$ cat config.mk
export PLATFORM = asap7
export DESIGN_NAME = sa_fault_detector_flat
export DESIGN_NICKNAME = d
export VERILOG_FILES = /design/src/rtl/sa_fault_pkg.sv /design/src/rtl/sa_fault_detector_if.sv /design/src/rtl/sa_settle_timer.sv /design/src/rtl/sa_fault_detector.sv /design/src/flat_wrapper.sv
export SDC_FILE = /design/constraint.sdc
export NUM_CORES = 1
export LEC_CHECK = 0
export ABC_AREA = 0
export BUFFER_PORTS_ARGS = -buffer_cell BUFx4_ASAP7_75t_R
export CAP_MARGIN = 20
export CORE_ASPECT_RATIO = 0.75
export CORE_UTILIZATION = 35
export CORNER = WC
export CTS_BUF_LIST = BUFx16f_ASAP7_75t_R
export CTS_CLUSTER_DIAMETER = 25
export CTS_CLUSTER_SIZE = 28
export DETAILED_ROUTE_END_ITERATION = 10
export HOLD_SLACK_MARGIN = 2.0
export PLACE_DENSITY = 0.66
export SLEW_MARGIN = 40
export SYNTH_ARGS = -nofsm -noshare
export SYNTH_HDL_FRONTEND = slang
export SYNTH_SLANG_ARGS = --single-unit
$ cat constraint.sdc
# times in ps, capacitances in fF
create_clock -name clk -period 380 [get_ports clk]
set_input_delay 76 -clock clk [delete_from_list [all_inputs] [get_ports clk]]
set_output_delay 76 -clock clk [all_outputs]
set_load 2 [all_outputs]
$ cat src/rtl/sa_fault_pkg.sv
// Shared types and defaults for the stuck-at fault response analyser.
// Holds the sweep FSM state encoding and the default N_IN / SETTLE values.
// No logic here; imported by the interface, the settle timer and the top.
package sa_fault_pkg;

    localparam int N_IN_DEF   = 3;
    localparam int SETTLE_DEF = 2;

    typedef enum logic [1:0] {
        ST_IDLE,
        ST_SETTLE,
        ST_COMPARE,
        ST_DONE
    } state_t;

endpackage

$ cat src/rtl/sa_fault_detector_if.sv
// Bundle between the analyser, the good/faulty circuit pair and the controller.
// slave: analyser side (drives the vector and results); master: environment side.
// No storage; pure wiring with direction checks via modports.
interface sa_fault_detector_if
    import sa_fault_pkg::*;
#(
    parameter int N_IN = N_IN_DEF
);

    logic                 start;
    logic                 f_good;
    logic                 f_fault;
    logic [N_IN-1:0]      vec_out;
    logic                 busy;
    logic                 done;
    logic                 detected;
    logic [2**N_IN-1:0]   detect_mask;
    logic [N_IN-1:0]      first_vec;
    logic [N_IN:0]        det_count;

    modport slave (
        input  start, f_good, f_fault,
        output vec_out, busy, done, detected, detect_mask, first_vec, det_count
    );

    modport master (
        output start, f_good, f_fault,
        input  vec_out, busy, done, detected, detect_mask, first_vec, det_count
    );

endinterface

$ cat src/rtl/sa_settle_timer.sv
// Loadable down-counter that times how long each vector is held before compare.
// Latency: load takes effect next cycle; zero flag is a decode of the register.
// No backpressure: load has priority over dec, and dec stops at zero.
module sa_settle_timer #(
    parameter int W = 1
) (
    input  logic         clk,
    input  logic         rst,
    input  logic         load,
    input  logic [W-1:0] load_val,
    input  logic         dec,
    output logic         zero
);

    logic [W-1:0] cnt_q;
    logic [W-1:0] cnt_d;

    // Next count: reload, or decrement while non-zero.
    always_comb begin
        cnt_d = cnt_q;
        if (load) begin
            cnt_d = load_val;
        end else if (dec && (cnt_q != '0)) begin
            cnt_d = cnt_q - W'(1);
        end
    end

    // Counter register with synchronous reset.
    always_ff @(posedge clk) begin
        if (rst) begin
            cnt_q <= '0;
        end else begin
            cnt_q <= cnt_d;
        end
    end

    assign zero = (cnt_q == '0);

endmodule

$ cat src/rtl/sa_fault_detector.sv
// Sweeps all 2**N_IN vectors into a good/faulty pair and records detecting vectors.
// Latency: SETTLE+1 cycles per vector; done 2**N_IN*(SETTLE+1) cycles after start.
// start is only honoured in IDLE/DONE; SA_EARLY_STOP_EN stops at the first detection.
module sa_fault_detector
    import sa_fault_pkg::*;
#(
    parameter int N_IN   = N_IN_DEF,
    parameter int SETTLE = SETTLE_DEF
) (
    input  logic                  clk,
    input  logic                  rst,
    sa_fault_detector_if.slave    bus
);

    localparam int              NV       = 2**N_IN;
    localparam int              CW       = (SETTLE > 1) ? $clog2(SETTLE) : 1;
    localparam logic [CW-1:0]   RELOAD   = CW'(SETTLE - 1);
    localparam logic [N_IN-1:0] VEC_LAST = '1;

    state_t            state_q,  state_d;
    logic [N_IN-1:0]   vec_q,    vec_d;
    logic [NV-1:0]     mask_q,   mask_d;
    logic [N_IN-1:0]   first_q,  first_d;
    logic [N_IN:0]     count_q,  count_d;
    logic              busy_q,   busy_d;
    logic              done_q,   done_d;

    logic              tmr_load;
    logic              tmr_dec;
    logic              tmr_zero;
    logic              mis;

    sa_settle_timer #(
        .W (CW)
    ) u_timer (
        .clk      (clk),
        .rst      (rst),
        .load     (tmr_load),
        .load_val (RELOAD),
        .dec      (tmr_dec),
        .zero     (tmr_zero)
    );

    // Sweep FSM, vector counter and result capture (next-state side).
    always_comb begin
        state_d  = state_q;
        vec_d    = vec_q;
        mask_d   = mask_q;
        first_d  = first_q;
        count_d  = count_q;
        tmr_load = 1'b0;
        tmr_dec  = 1'b0;
        mis      = bus.f_good ^ bus.f_fault;

        case (state_q)
            ST_IDLE, ST_DONE: begin
                if (bus.start) begin
                    state_d  = ST_SETTLE;
                    vec_d    = '0;
                    mask_d   = '0;
                    first_d  = '0;
                    count_d  = '0;
                    tmr_load = 1'b1;
                end
            end
            ST_SETTLE: begin
                if (tmr_zero) begin
                    state_d = ST_COMPARE;
                end else begin
                    tmr_dec = 1'b1;
                end
            end
            ST_COMPARE: begin
                if (mis) begin
                    mask_d[vec_q] = 1'b1;
                    count_d       = count_q + (N_IN+1)'(1);
                    if (count_q == '0) begin
                        first_d = vec_q;
                    end
                end
`ifdef SA_EARLY_STOP_EN
                if (mis || (vec_q == VEC_LAST)) begin
                    state_d = ST_DONE;
                end else begin
                    vec_d    = vec_q + N_IN'(1);
                    tmr_load = 1'b1;
                    state_d  = ST_SETTLE;
                end
`else
                if (vec_q == VEC_LAST) begin
                    state_d = ST_DONE;
                end else begin
                    vec_d    = vec_q + N_IN'(1);
                    tmr_load = 1'b1;
                    state_d  = ST_SETTLE;
                end
`endif
            end
            default: begin
                state_d = ST_IDLE;
            end
        endcase

        // Status flags are registered from the next state so they align with it.
        busy_d = (state_d == ST_SETTLE) || (state_d == ST_COMPARE);
        done_d = (state_d == ST_DONE);
    end

    // State and result registers; reset aborts any sweep in progress.
    always_ff @(posedge clk) begin
        if (rst) begin
            state_q <= ST_IDLE;
            vec_q   <= '0;
            mask_q  <= '0;
            first_q <= '0;
            count_q <= '0;
            busy_q  <= 1'b0;
            done_q  <= 1'b0;
        end else begin
            state_q <= state_d;
            vec_q   <= vec_d;
            mask_q  <= mask_d;
            first_q <= first_d;
            count_q <= count_d;
            busy_q  <= busy_d;
            done_q  <= done_d;
        end
    end

    assign bus.vec_out     = vec_q;
    assign bus.busy        = busy_q;
    assign bus.done        = done_q;
    assign bus.detected    = |mask_q;
    assign bus.detect_mask = mask_q;
    assign bus.first_vec   = first_q;
    assign bus.det_count   = count_q;

endmodule

$ cat src/flat_wrapper.sv
// flat-port wrapper written by rule: the top's interface ports become plain ports
module sa_fault_detector_flat import sa_fault_pkg::*;
#(
    parameter int N_IN   = N_IN_DEF,
    parameter int SETTLE = SETTLE_DEF
)
  (clk, rst, bus_start, bus_f_good, bus_f_fault, bus_vec_out, bus_busy, bus_done, bus_detected, bus_detect_mask, bus_first_vec, bus_det_count);
  sa_fault_detector_if #(.N_IN(N_IN)) bus_i ();
  input  logic clk;
  input  logic rst;
  input wire logic [$bits(bus_i.start)-1:0] bus_start;
  input wire logic [$bits(bus_i.f_good)-1:0] bus_f_good;
  input wire logic [$bits(bus_i.f_fault)-1:0] bus_f_fault;
  output wire logic [$bits(bus_i.vec_out)-1:0] bus_vec_out;
  output wire logic [$bits(bus_i.busy)-1:0] bus_busy;
  output wire logic [$bits(bus_i.done)-1:0] bus_done;
  output wire logic [$bits(bus_i.detected)-1:0] bus_detected;
  output wire logic [$bits(bus_i.detect_mask)-1:0] bus_detect_mask;
  output wire logic [$bits(bus_i.first_vec)-1:0] bus_first_vec;
  output wire logic [$bits(bus_i.det_count)-1:0] bus_det_count;
  assign bus_i.start = bus_start;
  assign bus_i.f_good = bus_f_good;
  assign bus_i.f_fault = bus_f_fault;
  assign bus_vec_out = bus_i.vec_out;
  assign bus_busy = bus_i.busy;
  assign bus_done = bus_i.done;
  assign bus_detected = bus_i.detected;
  assign bus_detect_mask = bus_i.detect_mask;
  assign bus_first_vec = bus_i.first_vec;
  assign bus_det_count = bus_i.det_count;
  sa_fault_detector #(.N_IN(N_IN), .SETTLE(SETTLE)) u_core (.clk(clk), .rst(rst), .bus(bus_i));
endmodule
==> run metrics, run 1 <==
area leader, netlist=DFFHQNx1; WP data required=304 ps; Worst Max-Slew Pin Slew=108 ps; Worst Setup SP=u_core.bus.detect_mask[3]; largest net degree at the start of global routing=17; Compound-Gate Fraction of Synth Area=20.7%; Clock Sinks=23; commonest non-fill, non-tap cell in the layout=INVx1; fillers=227; top post-synthesis cells by area=DFFHQNx1, OR3x1, INVx1; status=finished clean; H-tree depth=1; Max Cap Violations=0; vias in the first global route=1,087; number of buffers created by CTS=3; GRT overflow=0; FP Rows=21; minimum clock period=374 ps; final slew viol count=0; CTS tree=built; WHS Endpoint=u_core.bus.det_count[1]; XOR/XNOR Fraction of Synth Area=2.00%; Register Area=6.71 um2; sequential area share after synthesis=40.0%; largest family of logic cells by synthesized area=simple AND/OR/NAND/NOR gates; Max Fclk=2.67 GHz; DRC=0; worst r2r path cells=6; Post-Place Cell Area=20.3 um2; final hold vios=0; cts repair resizes=0; Die Ht=7.99 um; Worst-path clk slew=16 ps; first-pass GRT wire length=506 um; Post-Route WL=307 um; Multi-input gate area=8.06 um2; WHS Path Cells=2; skew final=2.40 ps; final instance area=21.7 um2; Mapped Cells=136; TritonRoute pass-1 iters=3; hold_buf cts=0; Placer Congestion=0.487; input/output buffers=25; post-placement cell count=203; reg2reg end=u_core.bus.det_count[1]; Syn Nets=141; routed length per instance=1.45 um; vias per inst=5.82; Max FO, Critical Path=2; Clock Latency Late Sink=51 ps; initial DRC count=26; dominant synthesized flop cell=DFFHQNx1; critical path capture point type=output port; R2R setup slack=31 ps; HPWL after DPL=244 um; area fraction of the dominant cell type after synthesis=40.0%; simple-gate share of the synthesized area=25.3%; initial cell density of the core=37.3%; NumNets Final=176; VDD IR-drop max=4.12 mV; Die ar.=79.9 um2; core footprint=45.0 um2; Synth async-reset ratio=0%; Setup CP Type=register to output port; RR Startpoint=u_core.state_q[1]; GRT Total Usage=4.86%; die width=9.99 um; Synth Warn #=1; Clock Tree Buf Depth=2; most frequent cells in the layout=INVx1, BUFx4, DFFHQNx1, OR3x1, BUFx2; synthesized area=16.8 um2; Lkg Pwr=332 nW; synthesized area per cell=0.123 um2; adder-cell area share of the yosys netlist=0%; Setup TNS=0 ps; Synth-to-Final Area Change=29.5%; Final setup viols=0; Final Worst Setup Slack=5.61 ps; P per Cell Area=6640 nW/um2; share of cells above drive strength 1=40.0%; fin crit share=98.5%; RSZ-0062 raised after global routing=false; ANT cells=0; Hold WC Path Type=input pin to register; Worst setup SP type=register; flops & latches, synth=23; DR vias=1,233; number of I/O pins=26; final core occ=48.2%; Cell variety after synth=25; antenna-violating nets left=0; Worst Min Path Start=rst; CP Data Arrival Time=298 ps; final non-filler cell total=212; Root Driver=BUFx16f; Slew HR=66.3%; pre-CTS WS=-2.49 ps
layout make-up:
cell class	count	share of cell area, %
tap	42	5.64
clock inverter	1	0.201
timing repair buffer	39	16.5
multi-input combinational	78	37.1
clock buffer	3	4.43
inverter	26	5.24
sequential	23	30.9
stage by stage:
stage / total power, mW / hold WS [ps]
detailed placement: 0.0822 / 85.0
floorplan: 0.0775 / 80.7
global route: 0.147 / 76.3
global placement: 0.0822 / 84.0
CTS: 0.144 / 73.5
finish: 0.144 / 74.7
logic make-up after synthesis:
kind of cell,count (synthesis)
xor+xnor,2
flops,23
compound gates,31
simple gates,45
buf+inv,35
routing by layer:
layer	part of all wire [%]	global-route usage (%)	up-vias	wire (um)
M4	8.8	2.54	15	27
M3	42	8.12	55	128
M2	46	12.3	646	140
M5	3.3	1.05	0	10
M1	-	-	517	-
M6	0	0	0	0
M7	0	0	-	0
worst max-delay path, cell delays in order (launching register included):
cell	delay [ps]
DFFHQNx1	79
AND4x1	51
AND5x1	63
INVx1	13
BUFx4	41
sequential cells by signal (all words and copies together) (netlist names):
| signal | cells |
|---|---|
| u_core.bus.done | 1 |
| u_core.bus.first_vec | 3 |
| u_core.bus.busy | 1 |
| u_core.state_q | 2 |
| u_core.bus.detect_mask | 8 |
| u_core.bus.vec_out | 3 |
| u_core.u_timer.cnt_q | 1 |
| u_core.bus.det_count | 4 |
timing repair:
item                                    in CTS  in global routing
endpoints found under the setup margin       1                  1
endpoints found under the hold margin        0                  0
setup buffers                                2                  3
gates cloned                                 0                  0
pin swaps                                    0                  1
where the power goes:
part	internal [mW]	switching [mW]	leakage, nW
logic	0.00952	0.0107	251
clock network	0.0431	0.0202	21.6
registers	0.0591	0.00113	59.2
worst max-delay path by stage:
stage	to	slack [ps]	depth (start not counted)
floorplan	u_core.bus.det_count[2]	5	7
finish	bus_detected	6	4
CTS	bus_detected	8	4
global placement	u_core.bus.detect_mask[1]	3	6
global route	bus_detected	0.09	4
detailed placement	u_core.bus.detect_mask[2]	-2	6
Yosys cell counts (4+ instances only):
| cell | number |
|---|---|
| OR3x1 | 14 |
| AOI21x1 | 6 |
| AND4x2 | 5 |
| OAI21x1 | 5 |
| AO21x1 | 4 |
| NOR2x1 | 9 |
| DFFHQNx1 | 23 |
| INVx1 | 26 |
| BUFx2 | 6 |
| OA21x2 | 10 |
(Power assumes the default switching activity.)
==> inputs of run 2 (changes only) <==
Settings changed: CORE_UTILIZATION 35 to 50, PLACE_DENSITY 0.66 to 0.85, SYNTH_HIERARCHICAL set to 1, SYNTH_MINIMUM_KEEP_SIZE set to 0.
==> run metrics, run 2 <==
vias in the first global route=1,370 (+26%); initial DRC count=19 (-27%); slowest CP cell=DFFHQNx1; flops & latches, synth=23 (unchanged); Final setup viols=0 (unchanged); fin crit share=97.9% (-0.62 points); sw frac=22.6% (+0.37 points); GRT overflow=0 (unchanged); NumNets Final=194 (+10%); most frequent cells in the layout=INVx1, BUFx4, DFFHQNx1, BUFx2, OR3x1; Max Cap Violations=0 (unchanged); Mapped Cells=155 (+14%); fillers=179 (-21%); GRT Total Usage=7.00% (+2.1 points); Post-Route WL=349 um (+14%); number of buffers created by CTS=3 (unchanged); sequential share of power=41.3% (-0.5 points); Max Fclk=2.69 GHz (+0.64%); Hold WC Path Type=input pin to register; largest net degree at the start of global routing=14 (-3); Die ar.=65.7 um2 (-18%); WP data required=304 ps (about the same); sw power=32.9 uW (+2.4%); sequential area share after synthesis=36.2% (-3.8 points); Worst-path clk slew=15 ps (about the same); Synth async-reset ratio=0% (unchanged); Worst Max-Slew Pin Slew=131 ps (+23.6 ps); Syn Nets=160 (+13%); pre-CTS WS=7.83 ps (+10.3 ps); core footprint=35.7 um2 (-21%); Crit path buffers/inverters=2 (unchanged); CTS tree=built; input/output buffers=25 (unchanged); Slew HR=59.0% (-7.4 points); Setup TNS=0 ps (unchanged); Comb pwr share=14.7% (+0.5 points); DR vias=1,462 (+19%); status=finished clean; initial cell density of the core=51.9% (+15 points); commonest non-fill, non-tap cell in the layout=INVx1; delay-heaviest family, CP=simple AND/OR/NAND/NOR gates; FP Rows=19 (-9.5%); dominant synthesized flop cell=DFFHQNx1; critical path capture point type=output port; final slew viol count=0 (unchanged); P per Cell Area=6200 nW/um2 (-6.6%); share of cells above drive strength 1=37.8% (-2.2 points); top post-synthesis cells by count=INVx1, DFFHQNx1, OR3x1; clock power share=44.0% (about the same); crit-path cells=AND4x1 > AND5x1 > INVx1 > BUFx4; first-pass GRT wire length=581 um (+15%); area leader, netlist=DFFHQNx1; area fraction of the dominant cell type after synthesis=36.2% (-3.8 points); synthesized area=18.5 um2 (+11%); cts repair resizes=0 (unchanged); HPWL after DPL=274 um (+12%); CP peak stage delay=79 ps (about the same); Clock Tree Buf Depth=2 (unchanged); H-tree depth=1 (unchanged); routed length per instance=1.54 um (+6.6%); ANT cells=0 (unchanged); Synth Warn #=34 (+33); Root Driver=BUFx16f; Setup CP Type=register to output port; Worst setup SP type=register; number of I/O pins=26 (unchanged); final hold vios=0 (unchanged); Max FO, Critical Path=2 (unchanged); Placer Congestion=0.474 (-2.8%); Lkg Pwr=359 nW (+8.0%); Final Worst Setup Slack=7.98 ps (+2.37 ps); Cell variety after synth=29 (+16%); max reg flops=8 (unchanged); Clock Latency Late Sink=51 ps (about the same); DRC=0 (unchanged); top post-synthesis cells by area=DFFHQNx1, INVx1, OR3x1; count leader, synth=INVx1; Int Pwr=112 uW (+0.24%); hold_buf cts=0 (unchanged); die width=9.03 um (-9.6%); RSZ-0062 raised after global routing=false; TritonRoute pass-1 iters=4 (+1); vias per inst=6.47 (+11%); antenna-violating nets left=0 (unchanged); Die Ht=7.27 um (-9.0%); VDD IR-drop max=2.12 mV (-49%); skew final=1.73 ps (-0.671 ps); Synth-to-Final Area Change=26.3%; Clock Sinks=23 (unchanged); CP Data Arrival Time=296 ps (-2 ps); synthesized area per cell=0.120 um2 (-2.9%); minimum clock period=372 ps (-2.37 ps)
==> run 2: cell types whose count changed in the layout (fill, tap and decap cells not counted), sizes merged, moves of 4 or more <==
cell | previous run | this run
AO21 | 4 | 11
NOR2 | 9 | 4
OA211 | 2 | 7
AND2 | 2 | 6
AND3 | 3 | 8
==> run 2: worst paths after layout <==
kind                                                 from                   endpoint  slack [ps]  depth (start not counted)
worst min register to register  u_core/bus.detect_mask[2]  u_core/bus.detect_mask[2]          84                          1
worst max-delay path            u_core/bus.detect_mask[6]               bus_detected           8                          4
worst max register to register          u_core/state_q[1]  u_core/bus.detect_mask[6]          13                          5
worst min-delay path                                  rst       u_core/u_timer/cnt_q          62                          2
==> run 2: through the flow <==
step | area (um2) | hold WS, ps | cells | util [%] | power (mW)
after global routing | 23.4 | 64.2 | 226 | 65.5 | 0.149
after floorplan | 18.5 | 67.3 | 155 | - | 0.0777
after CTS | 23.3 | 61.6 | 224 | 65.1 | 0.146
final | 23.4 | 61.8 | 226 | 65.5 | 0.145
after detailed placement | 22.0 | 83.5 | 217 | 61.6 | 0.0823
after global placement | 22.0 | 83.1 | 217 | 61.6 | 0.0819
==> run 2: cell families (layout without fill, tap and decap cells) <==
kind of cell / Yosys count / count (layout) / share of synthesized area [%]
and+or+nand+nor: 48 / 48 / 24.4
xor gates and xnor gates: 2 / 2 / 1.81
AOI/OAI and AO/OA: 42 / 42 / 25.2
other: 1 / 1 / 0.236
buffers and inverters: 39 / 72 / 12.3
DFF: 23 / 23 / 36.2
==> run 2: area by class of cell <==
class	count	area, um2	share of cell area [%]
Sequential cell	23	6.71	28.6
Timing Repair Buffer	42	3.88	16.6
Tap cell	38	1.11	4.73
Multi-Input combinational cell	92	9.52	40.7
Inverter	26	1.14	4.86
Tie cell	1	0.0437	0.187
Clock inverter	1	0.0583	0.249
Clock buffer	3	0.962	4.11
==> run 2: per-layer routing <==
metal | global-route usage, % | wire (um) | vias to the layer above | share of wire (%)
M5 | 2.15 | 11 | 0 | 3.2
M3 | 14.6 | 173 | 94 | 50
M6 | 0 | 0 | 0 | 0
M2 | 14.3 | 121 | 762 | 35
M1 | - | - | 590 | -
M4 | 3.09 | 42 | 16 | 12
M7 | 0 | 0 | - | 0
==> run 2: worst reg2reg max path, stage delays in order, from the launching register on <==
cell	delay (ps)
DFFHQNx1	103
BUFx2	57
OR3x1	69
BUFx2	54
AO21x1	40
AOI21x1	19
==> run 2: repair_timing <==
item | 4_1_cts | 5_1_grt
hold endpoints to repair | 0 | 0
endpoints found under the setup margin | 1 | 8
setup buffers | 3 | 2
gates cloned | 0 | 0
==> run 2: power groups by stage <==
| stage | clock (mW) | combinational [mW] | sequential, mW |
|---|---|---|---|
| floorplan | 0 | 0.0165 | 0.0612 |
| global placement | 0 | 0.0205 | 0.0615 |
| detailed placement | 0 | 0.0208 | 0.0615 |
| CTS | 0.0645 | 0.0209 | 0.0601 |
| global route | 0.0664 | 0.0223 | 0.0601 |
| finish | 0.0639 | 0.0213 | 0.0600 |
==> inputs of run 3 (changes only) <==
Settings changed: PLACE_DENSITY 0.85 to unset, PLACE_DENSITY_LB_ADDON set to 0.3.
==> run metrics, run 3 (same netlist as run 2, synthesis figures left out) <==
status=finished clean; Final setup viols=0 (unchanged); Post-Route WL=352 um (+0.86%); hold_buf cts=0 (unchanged); Worst-path clk slew=15 ps (about the same); Worst Max-Slew Pin Slew=131 ps (-0.00308 ps); GRT overflow=0 (unchanged); H-tree depth=1 (unchanged); Hold WC Path Type=register to register; Root Driver=BUFx16f; die width=9.03 um (unchanged); Max Fclk=2.70 GHz (+0.42%); CP Data Arrival Time=294 ps (-2 ps); Setup CP Type=register to output port; wire length on M2=132 um (+9.1%); initial cell density of the core=51.9% (unchanged); Placer Congestion=0.482 (+1.8%); max layer used=M5; Max FO, Critical Path=2 (unchanged); input/output buffers=25 (unchanged); worst hold slack=84.0 ps (+22.2 ps); Synth-to-Final Area Change=28.2%; HPWL after DPL=268 um (-2.2%); CTS tree=built; P per Cell Area=6120 nW/um2 (-1.4%); NumNets Final=197 (+1.5%); sequential share of power=41.4% (about the same); Worst setup SP type=register; clock power share=43.1% (-0.9 points); Clock Sinks=23 (unchanged); skew final=1.72 ps (-0.00793 ps); VDD IR-drop max=3.89 mV (+84%); ANT cells=0 (unchanged); vias per inst=6.45 (-0.30%); Die Ht=7.27 um (unchanged); Int Pwr=113 uW (+0.72%); Lkg Pwr=368 nW (+2.5%); most frequent cells in the layout=INVx1, BUFx4, DFFHQNx1, BUFx2, OR3x1; commonest non-fill, non-tap cell in the layout=INVx1; share of cells above drive strength 1=38.7% (+0.98 points); WP data required=304 ps (about the same); number of buffers created by CTS=3 (unchanged); Die ar.=65.7 um2 (unchanged); vias in the first global route=1,362 (-0.58%); initial DRC count=18 (-1); RSZ-0062 raised after global routing=false; fillers=182 (+1.7%); FP Rows=19 (unchanged); final slew viol count=0 (unchanged); final hold vios=0 (unchanged); GRT Total Usage=6.86% (-0.14 points); DRC=0 (unchanged); sw frac=22.2% (-0.43 points); M3 wire length=168 um (-2.9%); Comb pwr share=15.5% (+0.8 points); Clock Latency Late Sink=50 ps (about the same); antenna-violating nets left=0 (unchanged); minimum clock period=370 ps (-1.57 ps); M4 routed WL=40 um (-4.8%); max reg flops=8 (unchanged); fin crit share=97.5% (-0.41 points); Setup TNS=0 ps (unchanged); routed length per instance=1.54 um (-0.46%); DR vias=1,477 (+1.0%); core footprint=35.7 um2 (unchanged); sw power=32.3 uW (-1.8%); Clock Tree Buf Depth=2 (unchanged); first-pass GRT wire length=576 um (-0.86%); number of I/O pins=26 (unchanged); critical path capture point type=output port; largest net degree at the start of global routing=13 (-1); Slew HR=59.0% (about the same); TritonRoute pass-1 iters=3 (-1); Max Cap Violations=0 (unchanged)
-- run 3: cell types whose count changed in the layout (fill, tap and decap cells not counted) --
cell,delta
BUFx6f,+2
BUFx2,+1
-- run 3: path summary, 6_finish.rpt --
path                            slack [ps]                   endpoint                      start  depth (start not counted)
worst max-delay path                    10               bus_detected  u_core/bus.detect_mask[7]                          4
worst min-delay path                    84  u_core/bus.detect_mask[1]  u_core/bus.detect_mask[1]                          1
worst max register to register          10       u_core/u_timer/cnt_q          u_core/state_q[1]                          5
worst min register to register          84  u_core/bus.detect_mask[1]  u_core/bus.detect_mask[1]                          1
-- run 3: critical path, cell delays in order (launching register included) --
cell,delay [ps]
DFFHQNx1,78
AND4x1,50
AND5x1,62
INVx1,13
BUFx4,41
-- run 3: per-layer routing --
metal / GRT usage (%) / vias to the layer above
M1: - / 596
M2: 15.0 / 753
M3: 13.9 / 108
M4: 3.22 / 20
M5: 1.32 / 0
M6: 0 / 0
M7: 0 / -
-- run 3: power groups by stage --
stage	Clock, mW	Sequential (mW)	Combinational, mW
final	0.0627	0.0602	0.0225
after detailed placement	0	0.0618	0.0208
after floorplan	0	0.0612	0.0165
after global placement	0	0.0617	0.0206
after CTS	0.0632	0.0604	0.0209
after global routing	0.0646	0.0602	0.0234
-- run 3: repair_timing --
item / 4_1_cts / 5_1_grt
resized for setup: 0 / 1
setup buffers: 3 / 5
gates cloned: 0 / 0
endpoints found under the setup margin: 1 / 2
-- run 3: cell type report --
type,count,area [um2],area share (%)
multi-input combinational,92,9.52,40.0
inverter,26,1.15,4.84
sequential,23,6.71,28.2
tap,38,1.11,4.66
tie,1,0.0437,0.184
clock inverter,1,0.0437,0.184
clock buffer,3,0.962,4.05
timing repair buffer,45,4.24,17.8
-- run 3: through the flow --
| stage | std cells | power (mW) | area (um2) | worst slack (ps) | utilization (%) |
|---|---|---|---|---|---|
| floorplan | 155 | 0.0777 | 18.5 | 16.3 | - |
| global placement | 217 | 0.0823 | 22.1 | 20.8 | 61.8 |
| detailed placement | 217 | 0.0826 | 22.1 | 3.25 | 61.8 |
| CTS | 224 | 0.144 | 23.3 | 5.28 | 65.2 |
| global route | 229 | 0.148 | 23.8 | 0.768 | 66.5 |
| finish | 229 | 0.145 | 23.8 | 9.54 | 66.5 |
